### src/rtl/board_eval_pkg.sv
// Shared definitions for the sequential board evaluator: FSM state codes,
// MAC feature-select codes and the output width helpers.
package board_eval_pkg;

  // FSM state codes
  localparam logic [1:0] IDLE = 2'd0;
  localparam logic [1:0] COL  = 2'd1;
  localparam logic [1:0] ROW  = 2'd2;
  localparam logic [1:0] MAC  = 2'd3;

  // Order in which features are fed through the shared multiplier
  localparam logic [2:0] F_MAX   = 3'd0;
  localparam logic [2:0] F_CUM   = 3'd1;
  localparam logic [2:0] F_REL   = 3'd2;
  localparam logic [2:0] F_ROUGH = 3'd3;
  localparam logic [2:0] F_HOLE  = 3'd4;
  localparam logic [2:0] F_CLR   = 3'd5;

  // Width able to hold any column height 0..rows
  function automatic int calc_hw(input int rows);
    return $clog2(rows + 1);
  endfunction

  // Width able to hold any board-wide count 0..rows*cols
  function automatic int calc_aw(input int rows, input int cols);
    return $clog2(rows * cols + 1);
  endfunction

endpackage

### src/rtl/board_eval_seq_column_profile.sv
// Combinational profile of one board column: height of the stack and
// the number of empty cells buried beneath its topmost filled cell.
module column_profile
  import board_eval_pkg::*;
#(
  parameter int ROWS = 20,
  localparam int HW = calc_hw(ROWS)
) (
  input  logic [ROWS-1:0] col_bits,
  output logic [HW-1:0]   h,
  output logic [HW-1:0]   col_holes
);

  logic seen;

  // Walk top to bottom; first set bit fixes the height, later zeros are holes
  always_comb begin
    h         = '0;
    col_holes = '0;
    seen      = 1'b0;
    for (int r = 0; r < ROWS; r++) begin
      if (seen && !col_bits[r]) begin
        col_holes = col_holes + HW'(1);
      end
      if (!seen && col_bits[r]) begin
        h    = HW'(ROWS - r);
        seen = 1'b1;
      end
    end
  end

endmodule

### src/rtl/board_eval_seq.sv
// Multi-cycle Tetris board evaluator. Latches a board on start, scans it a
// column per cycle and a row per cycle, then accumulates a signed weighted
// score through one shared multiplier over six cycles.
module board_eval_seq
  import board_eval_pkg::*;
#(
  parameter int ROWS    = 20,
  parameter int COLS    = 10,
  parameter int SCORE_W = 32,
  parameter logic signed [SCORE_W-1:0] W_MAX   = -79112,
  parameter logic signed [SCORE_W-1:0] W_CUM   = -99462,
  parameter logic signed [SCORE_W-1:0] W_REL   = 65674,
  parameter logic signed [SCORE_W-1:0] W_ROUGH = -39506,
  parameter logic signed [SCORE_W-1:0] W_HOLE  = -86143,
  parameter logic signed [SCORE_W-1:0] W_CLR   = -44103,
  localparam int HW = calc_hw(ROWS),
  localparam int AW = calc_aw(ROWS, COLS)
) (
  input  logic                      clk,
  input  logic                      rst_n,
  input  logic                      start,
  input  logic [ROWS*COLS-1:0]      board,
  output logic                      busy,
  output logic                      done,
  output logic signed [SCORE_W-1:0] score,
  output logic [HW-1:0]             max_height,
  output logic [AW-1:0]             cum_height,
  output logic [HW-1:0]             rel_height,
  output logic [AW-1:0]             roughness,
  output logic [AW-1:0]             holes,
  output logic [HW-1:0]             cleared
);

  localparam int CW = $clog2(COLS);
  localparam int RW = (ROWS > 1) ? $clog2(ROWS) : 1;

  logic [1:0]                state;
  logic [ROWS*COLS-1:0]      shadow;
  logic [CW-1:0]             col_idx;
  logic [RW-1:0]             row_idx;
  logic [2:0]                mac_idx;

  logic [AW-1:0]             cum_acc;
  logic [AW-1:0]             hole_acc;
  logic [AW-1:0]             rough_acc;
  logic [HW-1:0]             max_acc;
  logic [HW-1:0]             min_acc;
  logic [HW-1:0]             h_prev;
  logic [HW-1:0]             clr_acc;
  logic signed [SCORE_W-1:0] acc;

  logic [ROWS-1:0]           col_bits;
  logic [HW-1:0]             col_h;
  logic [HW-1:0]             col_holes;
  logic [HW-1:0]             h_diff;
  logic                      row_full;
  logic [HW-1:0]             rel_val;
  logic [AW-1:0]             feat;
  logic signed [SCORE_W-1:0] feat_s;
  logic signed [SCORE_W-1:0] weight;
  logic signed [SCORE_W-1:0] prod;
  logic signed [SCORE_W-1:0] acc_next;

  assign busy = (state != IDLE);

  // Gather the column currently under scan from the shadow board
  always_comb begin
    col_bits = '0;
    for (int r = 0; r < ROWS; r++) begin
      col_bits[r] = shadow[COLS*r + int'(col_idx)];
    end
  end

  column_profile #(.ROWS(ROWS)) u_profile (
    .col_bits  (col_bits),
    .h         (col_h),
    .col_holes (col_holes)
  );

  assign h_diff   = (col_h >= h_prev) ? (col_h - h_prev) : (h_prev - col_h);
  assign row_full = &shadow[COLS*int'(row_idx) +: COLS];
  assign rel_val  = max_acc - min_acc;

  // Select the feature and its weight for the current multiply step
  always_comb begin
    feat   = '0;
    weight = '0;
    case (mac_idx)
      F_MAX:   begin feat = AW'(max_acc);   weight = W_MAX;   end
      F_CUM:   begin feat = cum_acc;        weight = W_CUM;   end
      F_REL:   begin feat = AW'(rel_val);   weight = W_REL;   end
      F_ROUGH: begin feat = rough_acc;      weight = W_ROUGH; end
      F_HOLE:  begin feat = hole_acc;       weight = W_HOLE;  end
      F_CLR:   begin feat = AW'(clr_acc);   weight = W_CLR;   end
      default: begin feat = '0;             weight = '0;      end
    endcase
  end

  assign feat_s   = SCORE_W'(feat);
  assign prod     = feat_s * weight;
  assign acc_next = acc + prod;

  // Evaluation sequencer: latch, column scan, row scan, multiply-accumulate
  always_ff @(posedge clk or negedge rst_n) begin
    if (!rst_n) begin
      state      <= IDLE;
      shadow     <= '0;
      col_idx    <= '0;
      row_idx    <= '0;
      mac_idx    <= '0;
      cum_acc    <= '0;
      hole_acc   <= '0;
      rough_acc  <= '0;
      max_acc    <= '0;
      min_acc    <= '0;
      h_prev     <= '0;
      clr_acc    <= '0;
      acc        <= '0;
      done       <= 1'b0;
      score      <= '0;
      max_height <= '0;
      cum_height <= '0;
      rel_height <= '0;
      roughness  <= '0;
      holes      <= '0;
      cleared    <= '0;
    end else begin
      done <= 1'b0;
      case (state)
        IDLE: begin
          if (start) begin
            shadow    <= board;
            col_idx   <= '0;
            row_idx   <= '0;
            mac_idx   <= '0;
            cum_acc   <= '0;
            hole_acc  <= '0;
            rough_acc <= '0;
            max_acc   <= '0;
            min_acc   <= HW'(ROWS);
            h_prev    <= '0;
            clr_acc   <= '0;
            acc       <= '0;
            state     <= COL;
          end
        end
        COL: begin
          cum_acc  <= cum_acc + AW'(col_h);
          hole_acc <= hole_acc + AW'(col_holes);
          if (col_h > max_acc) max_acc <= col_h;
          if (col_h < min_acc) min_acc <= col_h;
          if (col_idx != '0) rough_acc <= rough_acc + AW'(h_diff);
          h_prev <= col_h;
          if (col_idx == CW'(COLS - 1)) begin
            row_idx <= '0;
            state   <= ROW;
          end else begin
            col_idx <= col_idx + CW'(1);
          end
        end
        ROW: begin
          if (row_full) clr_acc <= clr_acc + HW'(1);
          if (row_idx == RW'(ROWS - 1)) begin
            mac_idx <= F_MAX;
            state   <= MAC;
          end else begin
            row_idx <= row_idx + RW'(1);
          end
        end
        MAC: begin
          acc <= acc_next;
          if (mac_idx == F_CLR) begin
            state      <= IDLE;
            done       <= 1'b1;
            score      <= acc_next;
            max_height <= max_acc;
            cum_height <= cum_acc;
            rel_height <= rel_val;
            roughness  <= rough_acc;
            holes      <= hole_acc;
            cleared    <= clr_acc;
          end else begin
            mac_idx <= mac_idx + 3'd1;
          end
        end
        default: state <= IDLE;
      endcase
    end
  end

endmodule

### config.mk
export PLATFORM = asap7
export DESIGN_NAME = board_eval_seq
export DESIGN_NICKNAME = d
export VERILOG_FILES = /design/src/rtl/board_eval_pkg.sv /design/src/rtl/board_eval_seq_column_profile.sv /design/src/rtl/board_eval_seq.sv
export SDC_FILE = /design/constraint.sdc
export NUM_CORES = 1
export LEC_CHECK = 0
export ABC_AREA = 1
export BUFFER_PORTS_ARGS = -buffer_cell BUFx2_ASAP7_75t_R
export CORE_MARGIN = 1
export CORE_UTILIZATION = 50
export CORNER = BC
export CTS_BUF_LIST = BUFx4_ASAP7_75t_R BUFx8_ASAP7_75t_R
export DETAILED_ROUTE_END_ITERATION = 16
export PLACE_DENSITY_LB_ADDON = 0.1
export SYNTH_ARGS = -nofsm -noshare
export SYNTH_HDL_FRONTEND = slang
export SYNTH_HIERARCHICAL = 1
export SYNTH_MINIMUM_KEEP_SIZE = 0
export SYNTH_SLANG_ARGS = --single-unit
export TNS_END_PERCENT = 10
### constraint.sdc
# times in ps, capacitances in fF
create_clock -name clk -period 1210 [get_ports clk]
set_input_delay 242 -clock clk [delete_from_list [all_inputs] [get_ports clk]]
set_output_delay 242 -clock clk [all_outputs]
set_load 0.5 [all_outputs]
==> results of run 1 <==
placed cells by master, fill, tap and decap left out, types with 5 or more instances in the layout:
cell and n:
NAND3x1 12, AND2x2 99, NOR2x2 17, OAI21x1 69, AND4x1 21, BUFx3 15
TIEHIx1 362, AO22x1 51, MAJx2 7, AO221x1 92, BUFx2 274, AO32x1 39
OAI22x1 26, NAND2x1 121, OA21x2 86, AOI21x1 101, AND5x1 5, NOR2x1 520
BUFx8 52, NAND2x2 18, XNOR2x2 27, BUFx4 16, BUFx6f 7, NOR3x1 7
AND3x1 44, FAx1 116, OR4x1 9, AO21x1 523, OR2x2 5, OA22x2 5
INVx1 572, DFFASRHQNx1 362, INVx2 20, OA211x2 6, XOR2x2 110, INVx3 8
worst max-delay path by stage:
stage | from | endpoint | slack [ps] | depth (start not counted)
after floorplan | col_idx[0] | hole_acc[7] | 264 | 43
after global placement | col_idx[0] | hole_acc[7] | 175 | 40
after detailed placement | col_idx[0] | hole_acc[7] | 166 | 38
after CTS | col_idx[0] | hole_acc[7] | 159 | 40
after global routing | col_idx[0] | hole_acc[7] | 107 | 41
final | col_idx[2] | hole_acc[7] | 158 | 38
sequential cells by signal (all words and copies together) (netlist names), 3 cells and up:
name / cells
roughness: 8
holes: 8
hole_acc: 8
rel_height: 5
cum_height: 8
h_prev: 5
max_height: 5
shadow: 200
max_acc: 5
score: 32
rough_acc: 8
min_acc: 5
mac_idx: 3
cum_acc: 8
cleared: 5
col_idx: 4
row_idx: 5
acc: 32
clr_acc: 5
cell type report:
class,count,area share (%)
Timing Repair Buffer,297,4.91
Sequential cell,362,30.0
Tap cell,266,1.69
Inverter,595,5.79
Tie cell,362,3.46
Clock inverter,12,0.204
Clock buffer,67,2.31
Multi-Input combinational cell,2165,51.7
worst max-delay path, delay by kind of cell (launching register included):
family                     cells  cell delay [ps]
adders and majority gates      8              289
AOI/OAI and AO/OA              8              199
and+or+nand+nor               10              181
buffers and inverters          9              177
xor gates and xnor gates       3               93
DFF                            1               76
logic make-up (layout without fill, tap and decap cells):
group,after synthesis,after routing,synth area share (%)
fa+ha+maj,123,123,5.97
compound gates,1010,1010,25.8
simple gates,889,889,20.0
flops,362,362,33.3
xor+xnor,143,143,5.59
other cells,1,362,0.0106
buf+inv,752,971,9.32
per-stage QoR:
step	setup slack (ps)	instances	instance area, um2	hold slack, ps
6_report	158	4126	458	38.0
3_3_place_gp	175	4047	446	37.5
2_1_floorplan	264	3641	428	36.4
5_1_grt	107	4126	458	38.8
3_5_place_dp	166	4047	446	37.7
4_1_cts	159	4126	458	38.0
per-layer routing:
metal	GRT usage, %	share of wire [%]
M2	28.5	35
M3	28.5	53
M4	2.68	9.2
M5	1.94	2.4
M6	0	0
M7	0	0
==> impl_metrics.tcl, run 1 <==
set metrics [dict create \
    worstSetupStartpointType "flip-flop" \
    synth_top_cell_by_area "DFFASRHQNx1" \
    cts.sinks 362 \
    drv_slew 58 \
    clock_latency_ps 69 \
    endpoint_kind "flip-flop" \
    cp.required_ps 1261 \
    status "finished with violations" \
    ys_seq_area_share_pct 33.3 \
    vias 29900 \
    die_w_um 30.7 \
    post-cts-setup-buffer-count 0 \
    critPathSlowestCell "DFFASRHQNx1" \
    clock.fmax_mhz 950 \
    crit_fanout 37 \
    grt_max_degree 129 \
    first_global_vias 27500 \
    synth.most_common_cell "INVx1" \
    wl_um 10000 \
    hold_violations 0 \
    antennaDiodeCount 0 \
    yosysWarnings 33 \
    maxCapViolCount 0 \
    cts-buffers-inserted 44 \
    core-area_um2 821 \
    ff2ff_setup_slack_ps 158 \
    start_util_pct 50.2 \
    n_fill_cell 4843 \
    hold_path_class "reg2reg" \
    rsz0062_at_grt "no" \
    synth.top_cell.area_share_pct 33.3 \
    cts_max_path_buffers 3 \
    reg2reg_to "hole_acc[7]" \
    skew_ps 6.16 \
    dpl.hpwl_um 7860 \
    route.m4.wl_um 924 \
    routabilityCongestion 0.614 \
    drive_gt1_share_pct 20.5 \
    wl_per_cell_um 2.42 \
    wl_m3_um 5340 \
    htree_levels 2 \
    ys_ff_latch 362 \
    fin_tns_setup_ps 0 \
    critical-path-max-stage-delay_ps 76 \
    fin_crit_ps 1052 \
    antenna_left 0 \
    ys_types 50 \
    critical_path_class "reg2reg" \
    hold_end "hole_acc[4]" \
    worstMarginPinSlew_ps 372 \
    syn_area_per_cell_um2 0.126 \
    hold_depth 1 \
    io_pins 276 \
    hold_start "hole_acc[4]" \
    setup_violations 0 \
    synth.area.top_cells "DFFASRHQNx1 33%, AO21x1 11%, NOR2x1 11%" \
    drc 0 \
    vias_per_cell 7.24 \
    postSynthCellCount 3280 \
    regArea_um2 137 \
    violations "max-slew violations" \
    r2r-start "col_idx[2]" \
    portBuffers 275 \
    grt_overflow_total 0 \
    clk_pin_slew_ps 11 \
    syn_area_um2 412 \
    cts_resized 0 \
    multi_input_area_um2 236 \
    postLayoutCoreUtil_pct 55.8 \
    nets 4146 \
    firstDrtPassIters 6 \
    hold_buffers 0 \
    die_area_um2 943 \
    syn2layout_area_growth_pct 11.1 \
    fp-row-count 106 \
    clock-root-buffer "BUFx8" \
    reg2regPathDepth 38 \
    cp.arrival_ps 1104 \
    grt_first_pass_wirelength_um 15200 \
    yosys_most_used_dff "DFFASRHQNx1" \
    slew_headroom_pct -16.4 \
    grt_usage_pct 12.7 \
    post-route-period-util_pct 87.0 \
    dr.first_iter.drc_count 880 \
    die-height_um 30.7 \
    synthArstFlopShare_pct 100 \
    synth_common_cells "573 x INVx1, 523 x AO21x1, 520 x NOR2x1, 362 x DFFASRHQNx1, 148 x BUFx2" \
    routedLengthm2_um 3490 \
    cts_tree "done" \
]
Power of run 1 is left out: the tool's default activity adds up to more than one toggle a clock period on the data nets, which glitch-free logic cannot reach.
==> run 2, diff against run 1 <==
--- a/config.mk
+++ b/config.mk
@@ -6,12 +6,12 @@
 export NUM_CORES = 1
 export LEC_CHECK = 0
 export ABC_AREA = 1
-export BUFFER_PORTS_ARGS = -buffer_cell BUFx2_ASAP7_75t_R
 export CORE_MARGIN = 1
 export CORE_UTILIZATION = 50
 export CORNER = BC
 export CTS_BUF_LIST = BUFx4_ASAP7_75t_R BUFx8_ASAP7_75t_R
 export DETAILED_ROUTE_END_ITERATION = 16
+export DONT_BUFFER_PORTS = 1
 export PLACE_DENSITY_LB_ADDON = 0.1
 export SYNTH_ARGS = -nofsm -noshare
 export SYNTH_HDL_FRONTEND = slang
==> constraint.sdc (replaced) <==
# times in ps, capacitances in fF
create_clock -name clk -period 1036 [get_ports clk]
set_input_delay 207.2 -clock clk [delete_from_list [all_inputs] [get_ports clk]]
set_output_delay 207.2 -clock clk [all_outputs]
set_load 0.5 [all_outputs]
==> run 2 against run 1 <==
The flow still finishes with violations (max-slew violations). Setup slack worse by 110 ps. Core utilization fell by 2.2 points. Sequential cell count unchanged. Cell count decreased by 6.3%. Worst hold slack better by 0.056 ps. First-iteration DRC count increased by 6.6%. Register-to-register slack worse by 110 ps. Fmax rose by 6.5%. Critical endpoint unchanged. Largest cell class unchanged.
==> impl_metrics.tcl, run 2 (synthesis results as in run 1) <==
set metrics [dict create \
    start_util_pct 50.2 \
    core-area_um2 821 \
    drv_slew 58 \
    fp-row-count 106 \
    io_pins 276 \
    dpl-instance-area_um2 427 \
    critical_path_class "reg2reg" \
    syn2layout_area_growth_pct 6.77 \
    cts_tree "done" \
    first_global_vias 26800 \
    clock.fmax_mhz 1010 \
    hold_depth 1 \
    clock-root-buffer "BUFx8" \
    final_common_cell "INVx1" \
    cp_top_family "adder cells" \
    grtUsagem2_pct 27.4 \
    nets 3885 \
    cts-buffers-inserted 45 \
    dr.first_iter.drc_count 938 \
    n_fill_cell 4483 \
    grt_usage_pct 12.8 \
    vias_per_cell 7.65 \
    clk_pin_slew_ps 13 \
    grt-busiest-layer "M3" \
    ff2ff_setup_slack_ps 48 \
    slew_headroom_pct -7.11 \
    routabilityCongestion 0.621 \
    hold_end "cum_acc[2]" \
    cp_common_cell "FAx1" \
    violations "max-slew violations" \
    die_w_um 30.7 \
    drc 0 \
    top_regs "shadow x200, acc x32, score x32" \
    crit_fanout 19 \
    clock_latency_ps 70 \
    critical-path-max-stage-delay_ps 68 \
    worstSetupStartpointType "flip-flop" \
    drive_gt1_share_pct 14.9 \
    die-height_um 30.7 \
    htree_levels 2 \
    cts.sinks 362 \
    endpoint_kind "flip-flop" \
    die_area_um2 943 \
    fin_tns_setup_ps 0 \
    grt_first_pass_wirelength_um 15100 \
    wl_per_cell_um 2.62 \
    hold_path_class "reg2reg" \
    worstMarginPinSlew_ps 343 \
    critical_path.startpoint "col_idx[2]" \
    vias 29600 \
    setup_violations 0 \
    hold_violations 0 \
    stdcell_area_um2 440 \
    reg2regPathDepth 40 \
    top_register "shadow" \
    r2r-start "col_idx[2]" \
    antenna_left 0 \
    maxCapViolCount 0 \
    critPathSlowestCell "DFFASRHQNx1" \
    post-route-period-util_pct 95.4 \
    antennaDiodeCount 0 \
    largest_register_ffs 200 \
    firstDrtPassIters 5 \
    grt_max_degree 181 \
    cp.arrival_ps 1040 \
    skew_ps 6.21 \
    cts_max_path_buffers 3 \
    cp.required_ps 1088 \
    status "finished with violations" \
    grt_overflow_total 0 \
    use_m3_pct 28.1 \
    hold_buffers 0 \
    rsz0062_at_grt "no" \
    final_cell_mix "572 x INVx1, 523 x AO21x1, 517 x NOR2x1" \
    portBuffers 0 \
    critPathBufInv 10 \
    dpl.hpwl_um 7980 \
    wl_um 10100 \
    fin_crit_ps 988 \
    reg2reg_to "hole_acc[7]" \
    hold_start "cum_acc[2]" \
    use_m4_pct 3.30 \
]
-- run 2: cell types whose count changed in the layout (fill, tap and decap cells not counted), sizes merged --
| cell | delta |
|---|---|
| INV | +8 |
| BUF | -266 |
-- run 2: routing by layer --
metal	wire length, um	vias to the layer above
M2	3390	16800
M7	0	-
M1	-	10600
M3	5310	1862
M4	990	303
M6	0	0
M5	439	4
-- run 2: metrics by stage --
step / utilization (%) / std cells / hold WS, ps / setup WS [ps]
after global routing: 53.6 / 3868 / 38.9 / 5.76
after detailed placement: 52.0 / 3778 / 37.9 / 19.0
after floorplan: - / 3641 / 36.4 / 89.6
final: 53.6 / 3868 / 38.1 / 48.1
after CTS: 53.5 / 3861 / 38.1 / 14.0
after global placement: 52.0 / 3778 / 37.6 / 36.3
-- run 2: worst max path at each step --
stage	endpoint	slack (ps)	cells past startpoint
after floorplan	hole_acc[7]	90	43
after global placement	hole_acc[7]	36	40
after detailed placement	hole_acc[7]	19	40
after CTS	hole_acc[7]	14	40
after global routing	hole_acc[7]	6	41
final	hole_acc[7]	48	40
-- run 2: worst reg2reg max path, delay by kind of cell (launching register included) --
kind / cells / stage delay [ps]
fa+ha+maj: 8 / 266
simple gates: 12 / 238
buf+inv: 10 / 159
compound gates: 7 / 148
xor+xnor: 3 / 93
flops: 1 / 68
-- run 2: final cells by class --
type | count | area (um2) | share of cell area [%]
multi-input cells | 2165 | 237 | 53.8
well taps | 266 | 7.76 | 1.76
clock inverters | 20 | 1.39 | 0.315
inverters | 595 | 26.5 | 6.03
clock buffers | 63 | 10.5 | 2.39
tie cells | 362 | 15.8 | 3.60
repair buffers | 35 | 3.99 | 0.908
flip-flops and latches | 362 | 137 | 31.2
-- run 2: what timing repair did --
action | in CTS | in global routing
gates resized for setup | 0 | 3
setup buffers | 0 | 6
endpoints found under the setup margin | 0 | 4
Power of run 2 is left out for the same reason.
==> run 3, diff against run 2 <==
--- a/config.mk
+++ b/config.mk
@@ -6,6 +6,7 @@
 export NUM_CORES = 1
 export LEC_CHECK = 0
 export ABC_AREA = 1
+export CORE_ASPECT_RATIO = 0.7
 export CORE_MARGIN = 1
 export CORE_UTILIZATION = 50
 export CORNER = BC
==> run 3 against run 2 <==
The run now ends clean. First-iteration DRC count is 19% higher. Worst hold slack worse by 0.47 ps. Critical path depth stayed put. Global-route usage is 0.27 points higher. Non-clock buffer count is 3 higher. Clock-buffer cell count is 7 higher. Die area is 0.20% higher. Critical endpoint unchanged. Sequential cell count stayed put. Via count is 2.8% higher. Critical path type unchanged. Largest cell class unchanged. Final area hardly changed.
==> impl_metrics.tcl, run 3 (synthesis results as in run 1) <==
set metrics [dict create \
    status "finished, final reports clean" \
    cp_top_family "adder cells" \
    drv_slew 0 \
    endpoint_kind "flip-flop" \
    drc 0 \
    wl_per_cell_um 2.73 \
    cp.arrival_ps 1046 \
    htree_levels 2 \
    maxCapViolCount 0 \
    cts-buffers-inserted 42 \
    final_cell_mix "572 x INVx1, 523 x AO21x1, 518 x NOR2x1" \
    slew_headroom_pct 2.82 \
    critical_path.startpoint "col_idx[2]" \
    skew_ps 7.52 \
    grt_overflow_total 0 \
    critPathBufInv 10 \
    crit_fanout 18 \
    clock.fmax_mhz 1010 \
    r2r-start "col_idx[2]" \
    regArea_um2 137 \
    clk_pin_slew_ps 13 \
    routabilityCongestion 0.646 \
    grt_first_pass_wirelength_um 15500 \
    setup_violations 0 \
    n_fill_cell 4388 \
    grt_max_degree 157 \
    antenna_left 0 \
    grt_usage_pct 13.1 \
    firstDrtPassIters 6 \
    dpl.hpwl_um 8260 \
    cts_max_path_buffers 3 \
    die-height_um 26.0 \
    critical-path-max-stage-delay_ps 67 \
    fin_crit_ps 992 \
    largest_register_ffs 200 \
    start_util_pct 50.7 \
    cp.required_ps 1090 \
    rsz0062_at_grt "no" \
    fin_tns_setup_ps 0 \
    first_global_vias 26400 \
    worstMarginPinSlew_ps 311 \
    vias 30400 \
    die_w_um 36.3 \
    drive_gt1_share_pct 14.8 \
    dr.first_iter.drc_count 1116 \
    portBuffers 0 \
    hold_violations 0 \
    clock_latency_ps 69 \
    clock-root-buffer "BUFx8" \
    top_register "shadow" \
    antennaDiodeCount 0 \
    hold_buffers 0 \
    syn2layout_area_growth_pct 6.73 \
    hold_start "hole_acc[4]" \
    io_pins 276 \
    critPathSlowestCell "DFFASRHQNx1" \
    hold_path_class "reg2reg" \
    critical_path_class "reg2reg" \
    multi_input_area_um2 237 \
    top_regs "shadow x200, acc x32, score x32" \
    cts_tree "done" \
    post-route-period-util_pct 95.8 \
    cts.sinks 362 \
    fp-row-count 88 \
    final_common_cell "INVx1" \
    vias_per_cell 7.96 \
    wl_um 10400 \
    worstSetupStartpointType "flip-flop" \
    nets 3885 \
    die_area_um2 945 \
    core-area_um2 813 \
]
[run 3: cell types whose count changed in the layout (fill, tap and decap cells not counted)]
cell,delta
NOR2x2,-1
NOR2x1,+1
CKINVDCx8,+1
INVx5,-1
BUFx16f,+1
BUFx24,+1
INVx6,-2
INVx2,-13
BUFx8,+5
BUFx6f,+1
INVx4,+1
BUFx4,+2
INVx3,-1
[run 3: cell type report]
type | count | area share, %
multi-input combinational | 2165 | 53.8
sequential | 362 | 31.2
inverter | 595 | 6.03
tie | 362 | 3.60
clock buffer | 70 | 2.64
tap | 221 | 1.47
timing repair buffer | 38 | 1.11
clock inverter | 5 | 0.143
[run 3: layer usage]
layer / up-vias / wire [um] / track usage (%)
M1: 10600 / - / -
M7: - / 0 / 0
M2: 16900 / 4230 / 35.5
M3: 2622 / 3970 / 20.1
M4: 287 / 1890 / 7.21
M5: 2 / 332 / 2.59
M6: 0 / 0 / 0
[run 3: what timing repair did]
action	in CTS	in global routing
setup buffers	0	4
endpoints found under the setup margin	0	4
resized for setup	0	2
[run 3: worst paths after layout]
path / to / slack, ps / cells past startpoint
hold / removal: hole_acc[4] / 38 / 1
setup / recovery: hole_acc[7] / 44 / 40
min in group asynchronous: shadow[35] / 120 / 0
hold reg to reg: hole_acc[4] / 38 / 1
max in group asynchronous: row_idx[3] / 697 / 2
setup reg to reg: hole_acc[7] / 44 / 40
[run 3: through the flow]
step                std cells  cell area [um2]  hold slack, ps  worst slack, ps  util (%)
global route             3818              440            38.9             4.52      54.1
CTS                      3812              439            37.8             14.7      53.9
detailed placement       3737              426            37.6             19.4      52.4
floorplan                3641              428            36.4             89.6         -
global placement         3737              426            37.3             42.9      52.4
finish                   3818              440            37.6             44.0      54.1
Power of run 3 is left out for the same reason.
